==> src/rtl/pingpong_dma_pkg.sv <==
// Shared types and constants for the ping-pong buffer DMA responder.
package pingpong_dma_pkg;

    localparam int BUF_ADDR_W = 9;
    localparam int WORD_BYTES = 4;

    typedef enum logic [2:0] {
        IDLE,
        GRANT,
        FETCH,
        BEAT,
        STORE,
        DONE
    } state_e;

    typedef enum logic {
        OP_WRITE,
        OP_READ
    } op_e;

endpackage

==> src/rtl/pingpong_dma_responder_sync_edge.sv <==
// sync_edge: multi-stage synchronizer for an asynchronous level plus a one-cycle rising-edge pulse.
module sync_edge #(
    parameter int STAGES = 2
) (
    input  logic clock,
    input  logic n_reset,
    input  logic async_i,
    output logic rise_o
);

    logic [STAGES-1:0] sync_q;
    logic              prev_q;

    always_ff @(posedge clock) begin
        if (!n_reset) begin
            sync_q <= '0;
            prev_q <= 1'b0;
        end else begin
            sync_q[0] <= async_i;
            for (int i = 1; i < STAGES; i++) begin
                sync_q[i] <= sync_q[i-1];
            end
            prev_q <= sync_q[STAGES-1];
        end
    end

    assign rise_o = sync_q[STAGES-1] & ~prev_q;

endmodule

==> src/rtl/pingpong_dma_responder.sv <==
// pingpong_dma_responder: moves one ping-pong buffer half to/from system bus memory per JTAG DMA command.
// Bus error abort and the dma_error flag are built only when PINGPONG_DMA_ERROR_EN is defined.
module pingpong_dma_responder
    import pingpong_dma_pkg::*;
#(
    parameter int NB_WORDS    = 512,
    parameter int SYNC_STAGES = 2
) (
    input  logic        clock,
    input  logic        n_reset,
    input  logic [31:0] cmd_address,
    input  logic        cmd_write_req,
    input  logic        cmd_read_req,
    input  logic [3:0]  cmd_byte_enable,
    output logic        switch_ready,
    output logic [8:0]  buf_address,
    output logic        buf_write_enable,
    output logic [31:0] buf_data_out,
    input  logic [31:0] buf_data_in,
    output logic        bus_request,
    input  logic        bus_grant,
    output logic [31:0] bus_address,
    output logic        bus_write,
    output logic [3:0]  bus_byte_enable,
    output logic [31:0] bus_write_data,
    input  logic [31:0] bus_read_data,
    input  logic        bus_ack,
`ifdef PINGPONG_DMA_ERROR_EN
    input  logic        bus_error,
    output logic        dma_error,
`endif
    output logic [2:0]  dbg_state
);

    localparam logic [BUF_ADDR_W-1:0] LAST_IDX = BUF_ADDR_W'(NB_WORDS - 1);

    state_e                  state_q, state_d;
    op_e                     op_q, op_d;
    logic                    pend_wr_q, pend_wr_d, pend_rd_q, pend_rd_d;
    logic                    ready_q, ready_d;
    logic [BUF_ADDR_W-1:0]   idx_q, idx_d;
    logic [31:0]             addr_q, addr_d, rdata_q, rdata_d;
    logic [3:0]              be_q, be_d;
    logic                    rise_wr, rise_rd, clr_wr, clr_rd, advance, beat_err;

    sync_edge #(.STAGES(SYNC_STAGES)) u_sync_wr (
        .clock(clock), .n_reset(n_reset), .async_i(cmd_write_req), .rise_o(rise_wr)
    );
    sync_edge #(.STAGES(SYNC_STAGES)) u_sync_rd (
        .clock(clock), .n_reset(n_reset), .async_i(cmd_read_req), .rise_o(rise_rd)
    );

`ifdef PINGPONG_DMA_ERROR_EN
    logic err_q, err_d;
    assign beat_err  = bus_error;
    assign dma_error = err_q;
`else
    assign beat_err = 1'b0;
`endif

    // Bus handshake: bus_request is held from GRANT until DONE; a beat is open for every
    // cycle spent in BEAT and completes on the clock edge where bus_ack is sampled high.
    always_comb begin
        state_d          = state_q;
        op_d             = op_q;
        idx_d            = idx_q;
        addr_d           = addr_q;
        be_d             = be_q;
        rdata_d          = rdata_q;
`ifdef PINGPONG_DMA_ERROR_EN
        err_d            = err_q;
`endif
        clr_wr           = 1'b0;
        clr_rd           = 1'b0;
        advance          = 1'b0;
        bus_request      = 1'b0;
        bus_address      = '0;
        bus_write        = 1'b0;
        bus_byte_enable  = '0;
        bus_write_data   = '0;
        buf_address      = '0;
        buf_write_enable = 1'b0;
        buf_data_out     = '0;

        case (state_q)
            IDLE: begin
                if (pend_wr_q || pend_rd_q) begin
                    op_d   = pend_wr_q ? OP_WRITE : OP_READ;
                    clr_wr = pend_wr_q;
                    clr_rd = !pend_wr_q;
                    addr_d = cmd_address & ~32'h3;
                    be_d   = cmd_byte_enable;
                    idx_d  = '0;
`ifdef PINGPONG_DMA_ERROR_EN
                    err_d  = 1'b0;
`endif
                    state_d = GRANT;
                end
            end
            GRANT: begin
                bus_request = 1'b1;
                if (bus_grant) state_d = (op_q == OP_WRITE) ? FETCH : BEAT;
            end
            FETCH: begin
                bus_request = 1'b1;
                buf_address = idx_q;
                state_d     = BEAT;
            end
            BEAT: begin
                bus_request     = 1'b1;
                bus_address     = addr_q;
                bus_write       = (op_q == OP_WRITE);
                bus_byte_enable = (op_q == OP_WRITE) ? be_q : 4'hF;
                // Re-reading the same buffer word keeps write data stable until the ack.
                if (op_q == OP_WRITE) begin
                    buf_address    = idx_q;
                    bus_write_data = buf_data_in;
                end
                if (bus_ack) begin
                    if (beat_err) begin
`ifdef PINGPONG_DMA_ERROR_EN
                        err_d = 1'b1;
`endif
                        state_d = DONE;
                    end else if (op_q == OP_WRITE) begin
                        advance = 1'b1;
                    end else begin
                        rdata_d = bus_read_data;
                        state_d = STORE;
                    end
                end
            end
            STORE: begin
                bus_request      = 1'b1;
                buf_address      = idx_q;
                buf_write_enable = 1'b1;
                buf_data_out     = rdata_q;
                advance          = 1'b1;
            end
            DONE:    state_d = IDLE;
            default: state_d = IDLE;
        endcase

        if (advance) begin
            idx_d  = idx_q + 1'b1;
            addr_d = addr_q + 32'(WORD_BYTES);
            if (idx_q == LAST_IDX)      state_d = DONE;
            else if (op_q == OP_WRITE)  state_d = FETCH;
            else                        state_d = BEAT;
        end

        // Repeated edges while a flag is set merge into the one pending command.
        pend_wr_d = (pend_wr_q & ~clr_wr) | rise_wr;
        pend_rd_d = (pend_rd_q & ~clr_rd) | rise_rd;

        ready_d = ready_q;
        if (rise_wr || rise_rd)   ready_d = 1'b0;
        else if (state_q == DONE) ready_d = !(pend_wr_q || pend_rd_q);
    end

    always_ff @(posedge clock) begin
        if (!n_reset) begin
            state_q   <= IDLE;
            op_q      <= OP_WRITE;
            pend_wr_q <= 1'b0;
            pend_rd_q <= 1'b0;
            ready_q   <= 1'b1;
            idx_q     <= '0;
            addr_q    <= '0;
            be_q      <= '0;
            rdata_q   <= '0;
        end else begin
            state_q   <= state_d;
            op_q      <= op_d;
            pend_wr_q <= pend_wr_d;
            pend_rd_q <= pend_rd_d;
            ready_q   <= ready_d;
            idx_q     <= idx_d;
            addr_q    <= addr_d;
            be_q      <= be_d;
            rdata_q   <= rdata_d;
        end
    end

`ifdef PINGPONG_DMA_ERROR_EN
    always_ff @(posedge clock) begin
        if (!n_reset) err_q <= 1'b0;
        else          err_q <= err_d;
    end
`endif

    assign switch_ready = ready_q;
    assign dbg_state    = state_q;

endmodule

==> config.mk <==
export PLATFORM = ihp-sg13g2
export DESIGN_NAME = pingpong_dma_responder
export DESIGN_NICKNAME = d
export VERILOG_FILES = /design/src/rtl/pingpong_dma_pkg.sv /design/src/rtl/pingpong_dma_responder_sync_edge.sv /design/src/rtl/pingpong_dma_responder.sv
export SDC_FILE = /design/constraint.sdc
export NUM_CORES = 1
export LEC_CHECK = 0
export ABC_CLOCK_PERIOD_IN_PS = 1100
export BUFFER_PORTS_ARGS = -buffer_cell sg13g2_buf_2
export CAP_MARGIN = 20
export CORE_MARGIN = 24
export CORE_UTILIZATION = 40
export CTS_CLUSTER_SIZE = 7
export DETAILED_ROUTE_END_ITERATION = 8
export PLACE_DENSITY = 0.7
export SYNTH_ARGS = -nofsm -noshare
export SYNTH_HDL_FRONTEND = slang
export SYNTH_SLANG_ARGS = --single-unit
==> constraint.sdc <==
create_clock -name clock -period 1.1 [get_ports clock]
set_clock_uncertainty 0.05 [all_clocks]
set_input_delay 0.22 -clock clock [delete_from_list [all_inputs] [get_ports clock]]
set_output_delay 0.22 -clock clock [all_outputs]
set_load 0.005 [all_outputs]
==> flow_metrics.env, run 1 <==
export IMPL_yosysSeqAreaShare_pct=43.93
export IMPL_critPathLaunchType="flip-flop"
export IMPL_vias=6284
export IMPL_cp_end_kind="primary output"
export IMPL_clkTransAtPathRegs_ps=30
export IMPL_synth_ff_type="dfrbpq_1"
export IMPL_syn_avg_cell_area_sq_um=14.35
export IMPL_fp_dieArea_sq_um=41880
export IMPL_hp_class="in -> reg"
export IMPL_dieHeight_microns=204.6
export IMPL_status="complete, but fails checks"
export IMPL_portBuffers=217
export IMPL_drv_fanout=1
export IMPL_num_tap_cells=0
export IMPL_power_mw=8.970
export IMPL_clkSinkCount=88
export IMPL_die_w_microns=204.6
export IMPL_final_setup_worst_slack_ps=-287.7
export IMPL_yosysTopAreaCellShare_pct=43.93
export IMPL_yosys_register_bits=88
export IMPL_worstMarginPinSlew_ps=212.9
export IMPL_grt_pass1_vias=6286
export IMPL_rows=40
export IMPL_drt_vias_per_instance=5.371
export IMPL_tns_ps=-39060
export IMPL_p_leak_nw=599.9
export IMPL_power_density_nw_per_um2=548.9
export IMPL_core_sq_um=23660
export IMPL_netlist_area_sq_um=9814
export IMPL_drt_iter0_drc=285
export IMPL_cts_buffer_depth=2
export IMPL_htreeDepth=4
export IMPL_r2r_end="addr_q[9]$_SDFFE_PN0P_"
export IMPL_numCtsBuffers=17
export IMPL_layout_min_cycle_time_ps=1388
export IMPL_antenna_found_initial=0
export IMPL_cp_arrival_ps=1120
export IMPL_fmax_mhz=720.6
export IMPL_insertion_delay_ps=300
export IMPL_start_util_pct=41.48
export IMPL_final_nets=1263
export IMPL_reg2reg_setup_slack_ps=-240
export IMPL_path_cells="buf_8 -> nor2_2 -> nand2_2 -> inv_4 -> buf_16 -> buf_8 -> and2_1 -> buf_2"
export IMPL_synth_top_area_cell="dfrbpq_1"
export IMPL_maxSlewViolCount=0
export IMPL_n_antenna_cell=0
export IMPL_post_dp_hpwl_mm=23.28
export IMPL_r2r_start="dbg_state[0]$_SDFFE_PN0P_"
export IMPL_ys_warn_count=1
export IMPL_rr_worst_depth=10
export IMPL_maxCapViolations=0
export IMPL_relSlewSlack_pct=91.51
export IMPL_vdd_drop_max_uv=24950
export IMPL_cts_root_buf="buf_8"
export IMPL_synth_cell_type_count=36
export IMPL_critical_path_most_common_cell="buf_8"
export IMPL_fin_crit_sh_pct=126.2
export IMPL_ant_nets=0
export IMPL_grt_max_degree=17
export IMPL_finalSetupViolations=189
export IMPL_wl_mm=30.07
export IMPL_drcViolationCount=0
export IMPL_yosys_top_cells_area="dfrbpq_1, and2_1, a21oi_1, o21ai_1, nand2_1"
export IMPL_ios=222
export IMPL_violations="max-fanout violations, negative setup slack"
export IMPL_finalHoldViolations=0
export IMPL_grt_usage_pct=9.182
export IMPL_post_drt_wl_per_cell_microns=25.70
export IMPL_cts_tree="built"
export IMPL_crit_required_ps=830
export IMPL_slowest_delay_ps=190
export IMPL_gr_total_overflow=0
export IMPL_netlist_instances=684
export IMPL_cp_max_fo=8
export IMPL_crit_type="reg -> out"
export IMPL_place_gp_congestion=0.6483
export IMPL_hold_start="cmd_read_req"
export IMPL_rsz0062_at_grt="true"
export IMPL_dr_pass1_iters=4
export IMPL_whs_endpoint="u_sync_rd.sync_q[0]$_SDFF_PN0_"
export IMPL_cp_slowest_cell="dfrbpq_2"
export IMPL_area_growth_pct=66.52
export IMPL_drive_gt1_share_pct=39.66
export IMPL_holdPathStages=2
export IMPL_grt_pass1_wl_mm=44.09
==> cell families (layout without fill, tap and decap cells) <==
family	after synthesis	in the layout	synth area share (%)
xor+xnor	1	1	0.1479
flops	88	88	43.93
compound gates	180	180	18.15
buf+inv	88	486	7.507
simple gates	322	322	29.56
other cells	2	90	0.1479
mux	3	3	0.5547
==> state kept, by name, indices dropped and copies added (netlist names) <==
name,flops
u_sync_wr.sync_q,2
op_q,1
u_sync_rd.sync_q,2
idx_q,9
pend_wr_q,1
addr_q,30
pend_rd_q,1
u_sync_rd.prev_q,1
switch_ready,1
dbg_state,3
u_sync_wr.prev_q,1
rdata_q,32
be_q,4
==> stage by stage <==
stage / cells / area, sq um / hold slack, ps / util (%) / setup slack [ps]
final: 1170 / 16340 / 26.80 / 69.07 / -287.7
after CTS: 1167 / 15780 / 7.674 / 66.69 / -301.8
after global placement: 1100 / 13590 / 200.7 / 57.43 / -180.2
after detailed placement: 1101 / 13600 / 203.8 / 57.46 / -248.8
after global routing: 1170 / 16340 / 3.070 / 69.07 / -357.8
after floorplan: 772 / 10840 / 199.0 / - / -116.5
==> synth_stat cells (3+ instances only) <==
cell type / count
a21o_1: 4
a21oi_1: 82
a221oi_1: 15
a22oi_1: 23
and2_1: 103
and3_1: 8
and4_1: 3
buf_1: 30
buf_2: 28
buf_4: 5
buf_8: 3
dfrbpq_1: 88
inv_1: 21
mux2_1: 3
nand2_1: 59
nand2b_1: 39
nand3_1: 13
nand3b_1: 6
nand4_1: 14
nor2_1: 36
nor2b_1: 12
nor3_1: 12
nor4_1: 5
o21ai_1: 54
==> cell type report <==
type / count / area [sq um]
clock buffers: 24 / 800.2
clock inverters: 8 / 43.55
fillers: 1171 / 7317
inverters: 22 / 130.6
multi-input cells: 506 / 5233
flip-flops and latches: 88 / 4318
tie cells: 90 / 653.2
repair buffers: 432 / 5164
==> worst max-delay path: cells and delay by family, from the launching register on <==
kind / cells / cell delay (ps)
AND/OR/NAND/NOR: 3 / 220
flip-flops: 1 / 190
buffers and inverters: 5 / 400
==> power by group <==
group	internal, mW	switching, mW
Clock	2.27	1.08
Combinational	0.578	0.515
Sequential	4.49	0.0451
==> worst max path at each step <==
stage                                         start  slack (ps)                       end  cells past startpoint
after global placement                      bus_ack        -180   addr_q[29]$_SDFFE_PN0P_                      7
after floorplan              addr_q[2]$_SDFFE_PN0P_        -120   addr_q[29]$_SDFFE_PN0P_                      7
after detailed placement  dbg_state[2]$_SDFFE_PN0P_        -250  rdata_q[10]$_SDFFE_PN0P_                      9
after CTS                 dbg_state[0]$_SDFFE_PN0P_        -300        bus_write_data[10]                      7
after global routing      dbg_state[0]$_SDFFE_PN0P_        -360          buf_data_out[17]                      8
final                     dbg_state[0]$_SDFFE_PN0P_        -290          buf_data_out[30]                      8
==> placed cells by master (no fill, tap or decap), types with 36 or more instances in the layout <==
master      n
buf_16     36
buf_2     251
nand2b_1   38
tiehi      88
buf_1     110
a21oi_1    46
o21ai_1    54
buf_8      44
nand2_2    42
a21oi_2    38
dfrbpq_1   84
and2_1    101
==> timing repair <==
action,in CTS,in global routing
pin swaps,53,55
hold buffers,0,0
setup endpoints to repair,188,192
setup buffers,39,15
gates resized for setup,145,82
==> routing by layer <==
layer   GRT usage (%)  wire (microns)  up-vias
Metal1              -               -     3288
Metal4              0             874        2
Metal2          22.85           15790     2833
Metal5              0              24        -
Metal3          14.72           13380      161
Power figures use the tool's default switching activity.
==> inputs of run 2 (changes only) <==
- MAX_ROUTING_LAYER: default -> Metal4
==> flow_metrics.env, run 2 (synthesis results as in run 1) <==
export IMPL_fp_dieArea_sq_um=41880
export IMPL_numCtsBuffers=17
export IMPL_power_density_nw_per_um2=551.6
export IMPL_clkSinkCount=88
export IMPL_area_growth_pct=65.39
export IMPL_clock_power_share_pct=37.4
export IMPL_rows=40
export IMPL_violations="max-fanout violations, negative setup slack"
export IMPL_crit_required_ps=830
export IMPL_drt_vias_per_instance=5.358
export IMPL_place_gp_congestion=0.8185
export IMPL_fill_cells=1170
export IMPL_core_sq_um=23660
export IMPL_drcViolationCount=0
export IMPL_cts_buffer_depth=2
export IMPL_layout_commonest_cell="buf_2"
export IMPL_top_register="rdata_q"
export IMPL_die_w_microns=204.6
export IMPL_start_util_pct=41.48
export IMPL_vdd_drop_max_uv=24970
export IMPL_critical_path_most_common_cell="buf_8"
export IMPL_critPathLaunchType="flip-flop"
export IMPL_hold_slack_ps=24.59
export IMPL_fin_area_sq_um=16230
export IMPL_drt_metal2_wl_mm=15.70
export IMPL_drv_fanout=1
export IMPL_cp_end_kind="primary output"
export IMPL_dr_wl_metal3_mm=13.36
export IMPL_wl_mm=29.96
export IMPL_rsz0062_at_grt="true"
export IMPL_dpl_instance_area_sq_um=13600
export IMPL_relSlewSlack_pct=91.98
export IMPL_cp_max_fo=8
export IMPL_power_switching_mw=1.632
export IMPL_drive_gt1_share_pct=39.08
export IMPL_fmax_mhz=724.1
export IMPL_final_setup_worst_slack_ps=-281.0
export IMPL_num_tap_cells=0
export IMPL_ant_nets=0
export IMPL_use_metal2_pct=22.79
export IMPL_layout_min_cycle_time_ps=1381
export IMPL_slowest_delay_ps=190
export IMPL_post_drt_wl_per_cell_microns=25.56
export IMPL_grt_busiest_layer="Metal2"
export IMPL_p_seq_share_pct=50.6
export IMPL_gr_total_overflow=0
export IMPL_tns_ps=-38810
export IMPL_cp_arrival_ps=1110
export IMPL_grt_pass1_vias=6326
export IMPL_status="complete, but fails checks"
export IMPL_hp_class="in -> reg"
export IMPL_switching_share_pct=18.23
export IMPL_dr_pass1_iters=5
export IMPL_cts_root_buf="buf_8"
export IMPL_combinationalPowerShare_pct=12.0
export IMPL_path_cells="buf_8 -> nor2_2 -> nand2_2 -> inv_4 -> buf_16 -> buf_8 -> and2_1 -> buf_2"
export IMPL_antenna_found_initial=0
export IMPL_finalHoldViolations=0
export IMPL_wl_metal4_microns=903
export IMPL_cts_tree="built"
export IMPL_cp_num_buf_inv=5
export IMPL_metal4_usage_pct=0
export IMPL_n_antenna_cell=0
export IMPL_maxCapViolations=0
export IMPL_vias=6280
export IMPL_maxSlewViolCount=0
export IMPL_drt_iter0_drc=258
export IMPL_final_nets=1265
export IMPL_worstMarginPinSlew_ps=201.2
export IMPL_cpLargestDelayFamily="buffers and inverters"
export IMPL_mostFrequentLayoutCells="buf_2, buf_1, and2_1"
export IMPL_grt_usage_pct=12.71
export IMPL_insertion_delay_ps=300
export IMPL_clkTransAtPathRegs_ps=30
export IMPL_post_dp_hpwl_mm=23.28
export IMPL_fin_crit_sh_pct=125.5
export IMPL_largest_register_ffs=32
export IMPL_p_int_mw=7.321
export IMPL_power_mw=8.954
export IMPL_crit_type="reg -> out"
export IMPL_finalSetupViolations=188
export IMPL_grt_max_degree=17
export IMPL_grt_pass1_wl_mm=44.18
export IMPL_ios=222
export IMPL_reg_top3="rdata_q: 32 flops, addr_q: 30 flops, idx_q: 9 flops"
export IMPL_portBuffers=217
export IMPL_cp_slowest_cell="dfrbpq_2"
export IMPL_dieHeight_microns=204.6
export IMPL_p_leak_nw=604.8
export IMPL_htreeDepth=4
export IMPL_metal3_usage_pct=14.76
==> run 2: changes by cell type in the layout (fill, tap and decap cells not counted) <==
cell	delta
buf_16	-3
nand2_1	+3
nand2_2	-3
a21oi_1	+2
a21oi_2	-2
buf_1	+2
buf_2	+2
buf_4	+1
buf_8	-1
dlygate4sd3_1	+1
inv_4	-1
inv_8	+1
==> run 2: what timing repair did <==
| item | 4_1_cts | 5_1_grt |
|---|---|---|
| cloned | 0 | 0 |
| resized for setup | 145 | 68 |
| pin swaps | 53 | 49 |
| hold endpoints to repair | 0 | 1 |
| hold buffers | 0 | 1 |
| endpoints found under the setup margin | 188 | 192 |
| setup buffers | 39 | 16 |
==> run 2: worst register-to-register path: cells and delay by family (launching register included) <==
family                 cells  stage delay (ps)
buffers and inverters      5              490
and+or+nand+nor            2              240
AOI/OAI and AO/OA          3              240
DFF                        1              190
==> run 2: worst paths after layout <==
| path | startpoint | to | slack, ps | depth (start not counted) |
|---|---|---|---|---|
| max | dbg_state[1]$_SDFFE_PN0P_ | buf_data_out[22] | -280 | 8 |
| min | cmd_write_req | u_sync_wr.sync_q[0]$_SDFF_PN0_ | 20 | 2 |
| max reg2reg | dbg_state[2]$_SDFFE_PN0P_ | addr_q[6]$_SDFFE_PN0P_ | -230 | 10 |
| min reg2reg | u_sync_rd.sync_q[0]$_SDFF_PN0_ | u_sync_rd.sync_q[1]$_SDFF_PN0_ | 210 | 1 |
==> run 2: metrics by stage <==
step                util [%]  cells  setup WS [ps]
floorplan                  -    772         -116.5
global placement       57.43   1100         -180.2
detailed placement     57.46   1101         -248.8
CTS                    66.69   1167         -301.8
global route           68.60   1172         -354.8
finish                 68.60   1172         -281.0
==> run 2: area by class of cell <==
type | instances | area (sq um) | area share, %
Clock inverter | 8 | 43.55 | 0.2683
Tie cell | 90 | 653.2 | 4.024
Clock buffer | 24 | 800.2 | 4.930
Multi-Input combinational cell | 506 | 5211 | 32.10
Timing Repair Buffer | 434 | 5068 | 31.22
Inverter | 22 | 137.9 | 0.8495
Sequential cell | 88 | 4318 | 26.60
==> run 2: power groups by stage <==
| stage | logic, mW | clock network, mW | registers (mW) |
|---|---|---|---|
| 6_report | 1.08 | 3.35 | 4.53 |
| 5_1_grt | 1.16 | 3.53 | 4.54 |
| 4_1_cts | 0.993 | 3.40 | 4.53 |
| 3_5_place_dp | 0.810 | 0 | 4.57 |
| 3_3_place_gp | 0.801 | 0 | 4.56 |
| 2_1_floorplan | 0.433 | 0 | 4.57 |
==> run 2: routing by layer <==
layer / share of wire (%) / vias up
Metal2: 52 / 2828
Metal5: 0 / -
Metal1: - / 3286
Metal3: 45 / 166
Metal4: 3.0 / 0
==> inputs of run 3 (changes only) <==
- CORE_ASPECT_RATIO: default -> 0.75
==> flow_metrics.env, run 3 (synthesis results as in run 1) <==
export IMPL_status="complete, but fails checks"
export IMPL_violations="max-fanout violations, negative setup slack"
export IMPL_top_register="rdata_q"
export IMPL_cts_buffer_depth=2
export IMPL_clkTransAtPathRegs_ps=30
export IMPL_num_tap_cells=0
export IMPL_layout_min_cycle_time_ps=1444
export IMPL_critPathLaunchType="flip-flop"
export IMPL_cp_max_fo=8
export IMPL_drive_gt1_share_pct=36.16
export IMPL_dieHeight_microns=183.7
export IMPL_gr_total_overflow=0
export IMPL_p_leak_nw=622.8
export IMPL_dr_wl_metal3_mm=14.53
export IMPL_hold_slack_ps=32.52
export IMPL_cts_root_buf="buf_8"
export IMPL_drt_iter0_drc=328
export IMPL_rows=35
export IMPL_n_antenna_cell=0
export IMPL_grt_pass1_wl_mm=44.76
export IMPL_area_growth_pct=63.60
export IMPL_layout_commonest_cell="buf_2"
export IMPL_dp_cells=1103
export IMPL_vias=6221
export IMPL_final_nets=1271
export IMPL_power_density_nw_per_um2=558.9
export IMPL_crit_type="reg -> reg"
export IMPL_maxCapViolations=0
export IMPL_antenna_found_initial=0
export IMPL_stdcell_count=1178
export IMPL_htreeDepth=4
export IMPL_wl_metal4_microns=824
export IMPL_final_setup_worst_slack_ps=-344.4
export IMPL_dr_pass1_iters=4
export IMPL_fin_crit_sh_pct=131.3
export IMPL_wl_mm=30.66
export IMPL_finalSetupViolations=189
export IMPL_hp_class="in -> reg"
export IMPL_crit_required_ps=1220
export IMPL_ios=222
export IMPL_finalHoldViolations=0
export IMPL_fmax_mhz=692.3
export IMPL_grt_usage_pct=12.90
export IMPL_relSlewSlack_pct=91.75
export IMPL_cp_arrival_ps=1560
export IMPL_post_drt_wl_per_cell_microns=26.03
export IMPL_drt_metal2_wl_mm=15.31
export IMPL_largest_register_ffs=32
export IMPL_start_util_pct=41.10
export IMPL_mostFrequentLayoutCells="buf_2, buf_1, and2_1"
export IMPL_portBuffers=217
export IMPL_ant_nets=0
export IMPL_drv_fanout=1
export IMPL_place_gp_congestion=0.7669
export IMPL_vdd_drop_max_uv=19510
export IMPL_power_mw=8.974
export IMPL_drcViolationCount=0
export IMPL_rsz0062_at_grt="true"
export IMPL_insertion_delay_ps=290
export IMPL_post_dp_hpwl_mm=24.14
export IMPL_grt_pass1_vias=6326
export IMPL_cts_tree="built"
export IMPL_die_w_microns=228.9
export IMPL_core_sq_um=23880
export IMPL_worstMarginPinSlew_ps=206.8
export IMPL_tns_ps=-47630
export IMPL_maxSlewViolCount=0
export IMPL_reg_top3="rdata_q: 32 flops, addr_q: 30 flops, idx_q: 9 flops"
export IMPL_cp_end_kind="flip-flop"
export IMPL_grt_max_degree=17
export IMPL_numCtsBuffers=17
export IMPL_clkSinkCount=88
export IMPL_drt_vias_per_instance=5.281
export IMPL_fp_dieArea_sq_um=42030
==> run 3: metrics by stage <==
step	setup WS [ps]	utilization [%]	area [sq um]
after global placement	-213.4	57.15	13650
final	-344.4	67.24	16060
after detailed placement	-250.2	57.18	13650
after global routing	-418.0	67.24	16060
after floorplan	-116.5	-	10840
after CTS	-361.6	64.97	15510
==> run 3: worst max-delay path, cell delays in order (launching register included) <==
cell,delay (ps)
dfrbpq_2,200
nand3b_1,140
buf_1,130
buf_2,90
nand2b_2,130
buf_2,100
buf_8,90
buf_16,80
buf_8,70
nand3_1,50
a21o_1,130
a21oi_2,70
==> run 3: metal layers <==
metal | GRT usage (%) | vias up | share of wire, %
Metal3 | 15.87 | 148 | 47
Metal2 | 21.99 | 2776 | 50
Metal4 | 0.02089 | 0 | 2.7
Metal1 | - | 3297 | -
Metal5 | - | - | 0
==> run 3: power breakdown <==
group	internal, mW	total (mW)	switching, mW
combinational	0.595	1.14	0.542
clock	2.27	3.31	1.04
sequential	4.49	4.53	0.0424
==> run 3: cell type report <==
class	count	area (sq um)
sequential	88	4316
clock buffer	24	800.2
inverter	22	137.9
fill	1216	7822
clock inverter	8	43.55
tie	90	653.2
multi-input combinational	506	5088
timing repair buffer	440	5017
==> run 3: repair_timing <==
item / CTS / global route
hold buffers: 0 / 0
setup buffers: 40 / 15
gates resized for setup: 114 / 64
pin swaps: 74 / 20
endpoints found under the setup margin: 189 / 191
==> run 3: path summary, 6_finish.rpt <==
kind | end | startpoint | cells after the start | slack (ps)
min | u_sync_wr.sync_q[0]$_SDFF_PN0_ | cmd_write_req | 2 | 30
min reg2reg | u_sync_rd.sync_q[1]$_SDFF_PN0_ | u_sync_rd.sync_q[0]$_SDFF_PN0_ | 1 | 210
max | addr_q[9]$_SDFFE_PN0P_ | dbg_state[2]$_SDFFE_PN0P_ | 11 | -340
max reg2reg | addr_q[9]$_SDFFE_PN0P_ | dbg_state[2]$_SDFFE_PN0P_ | 11 | -340
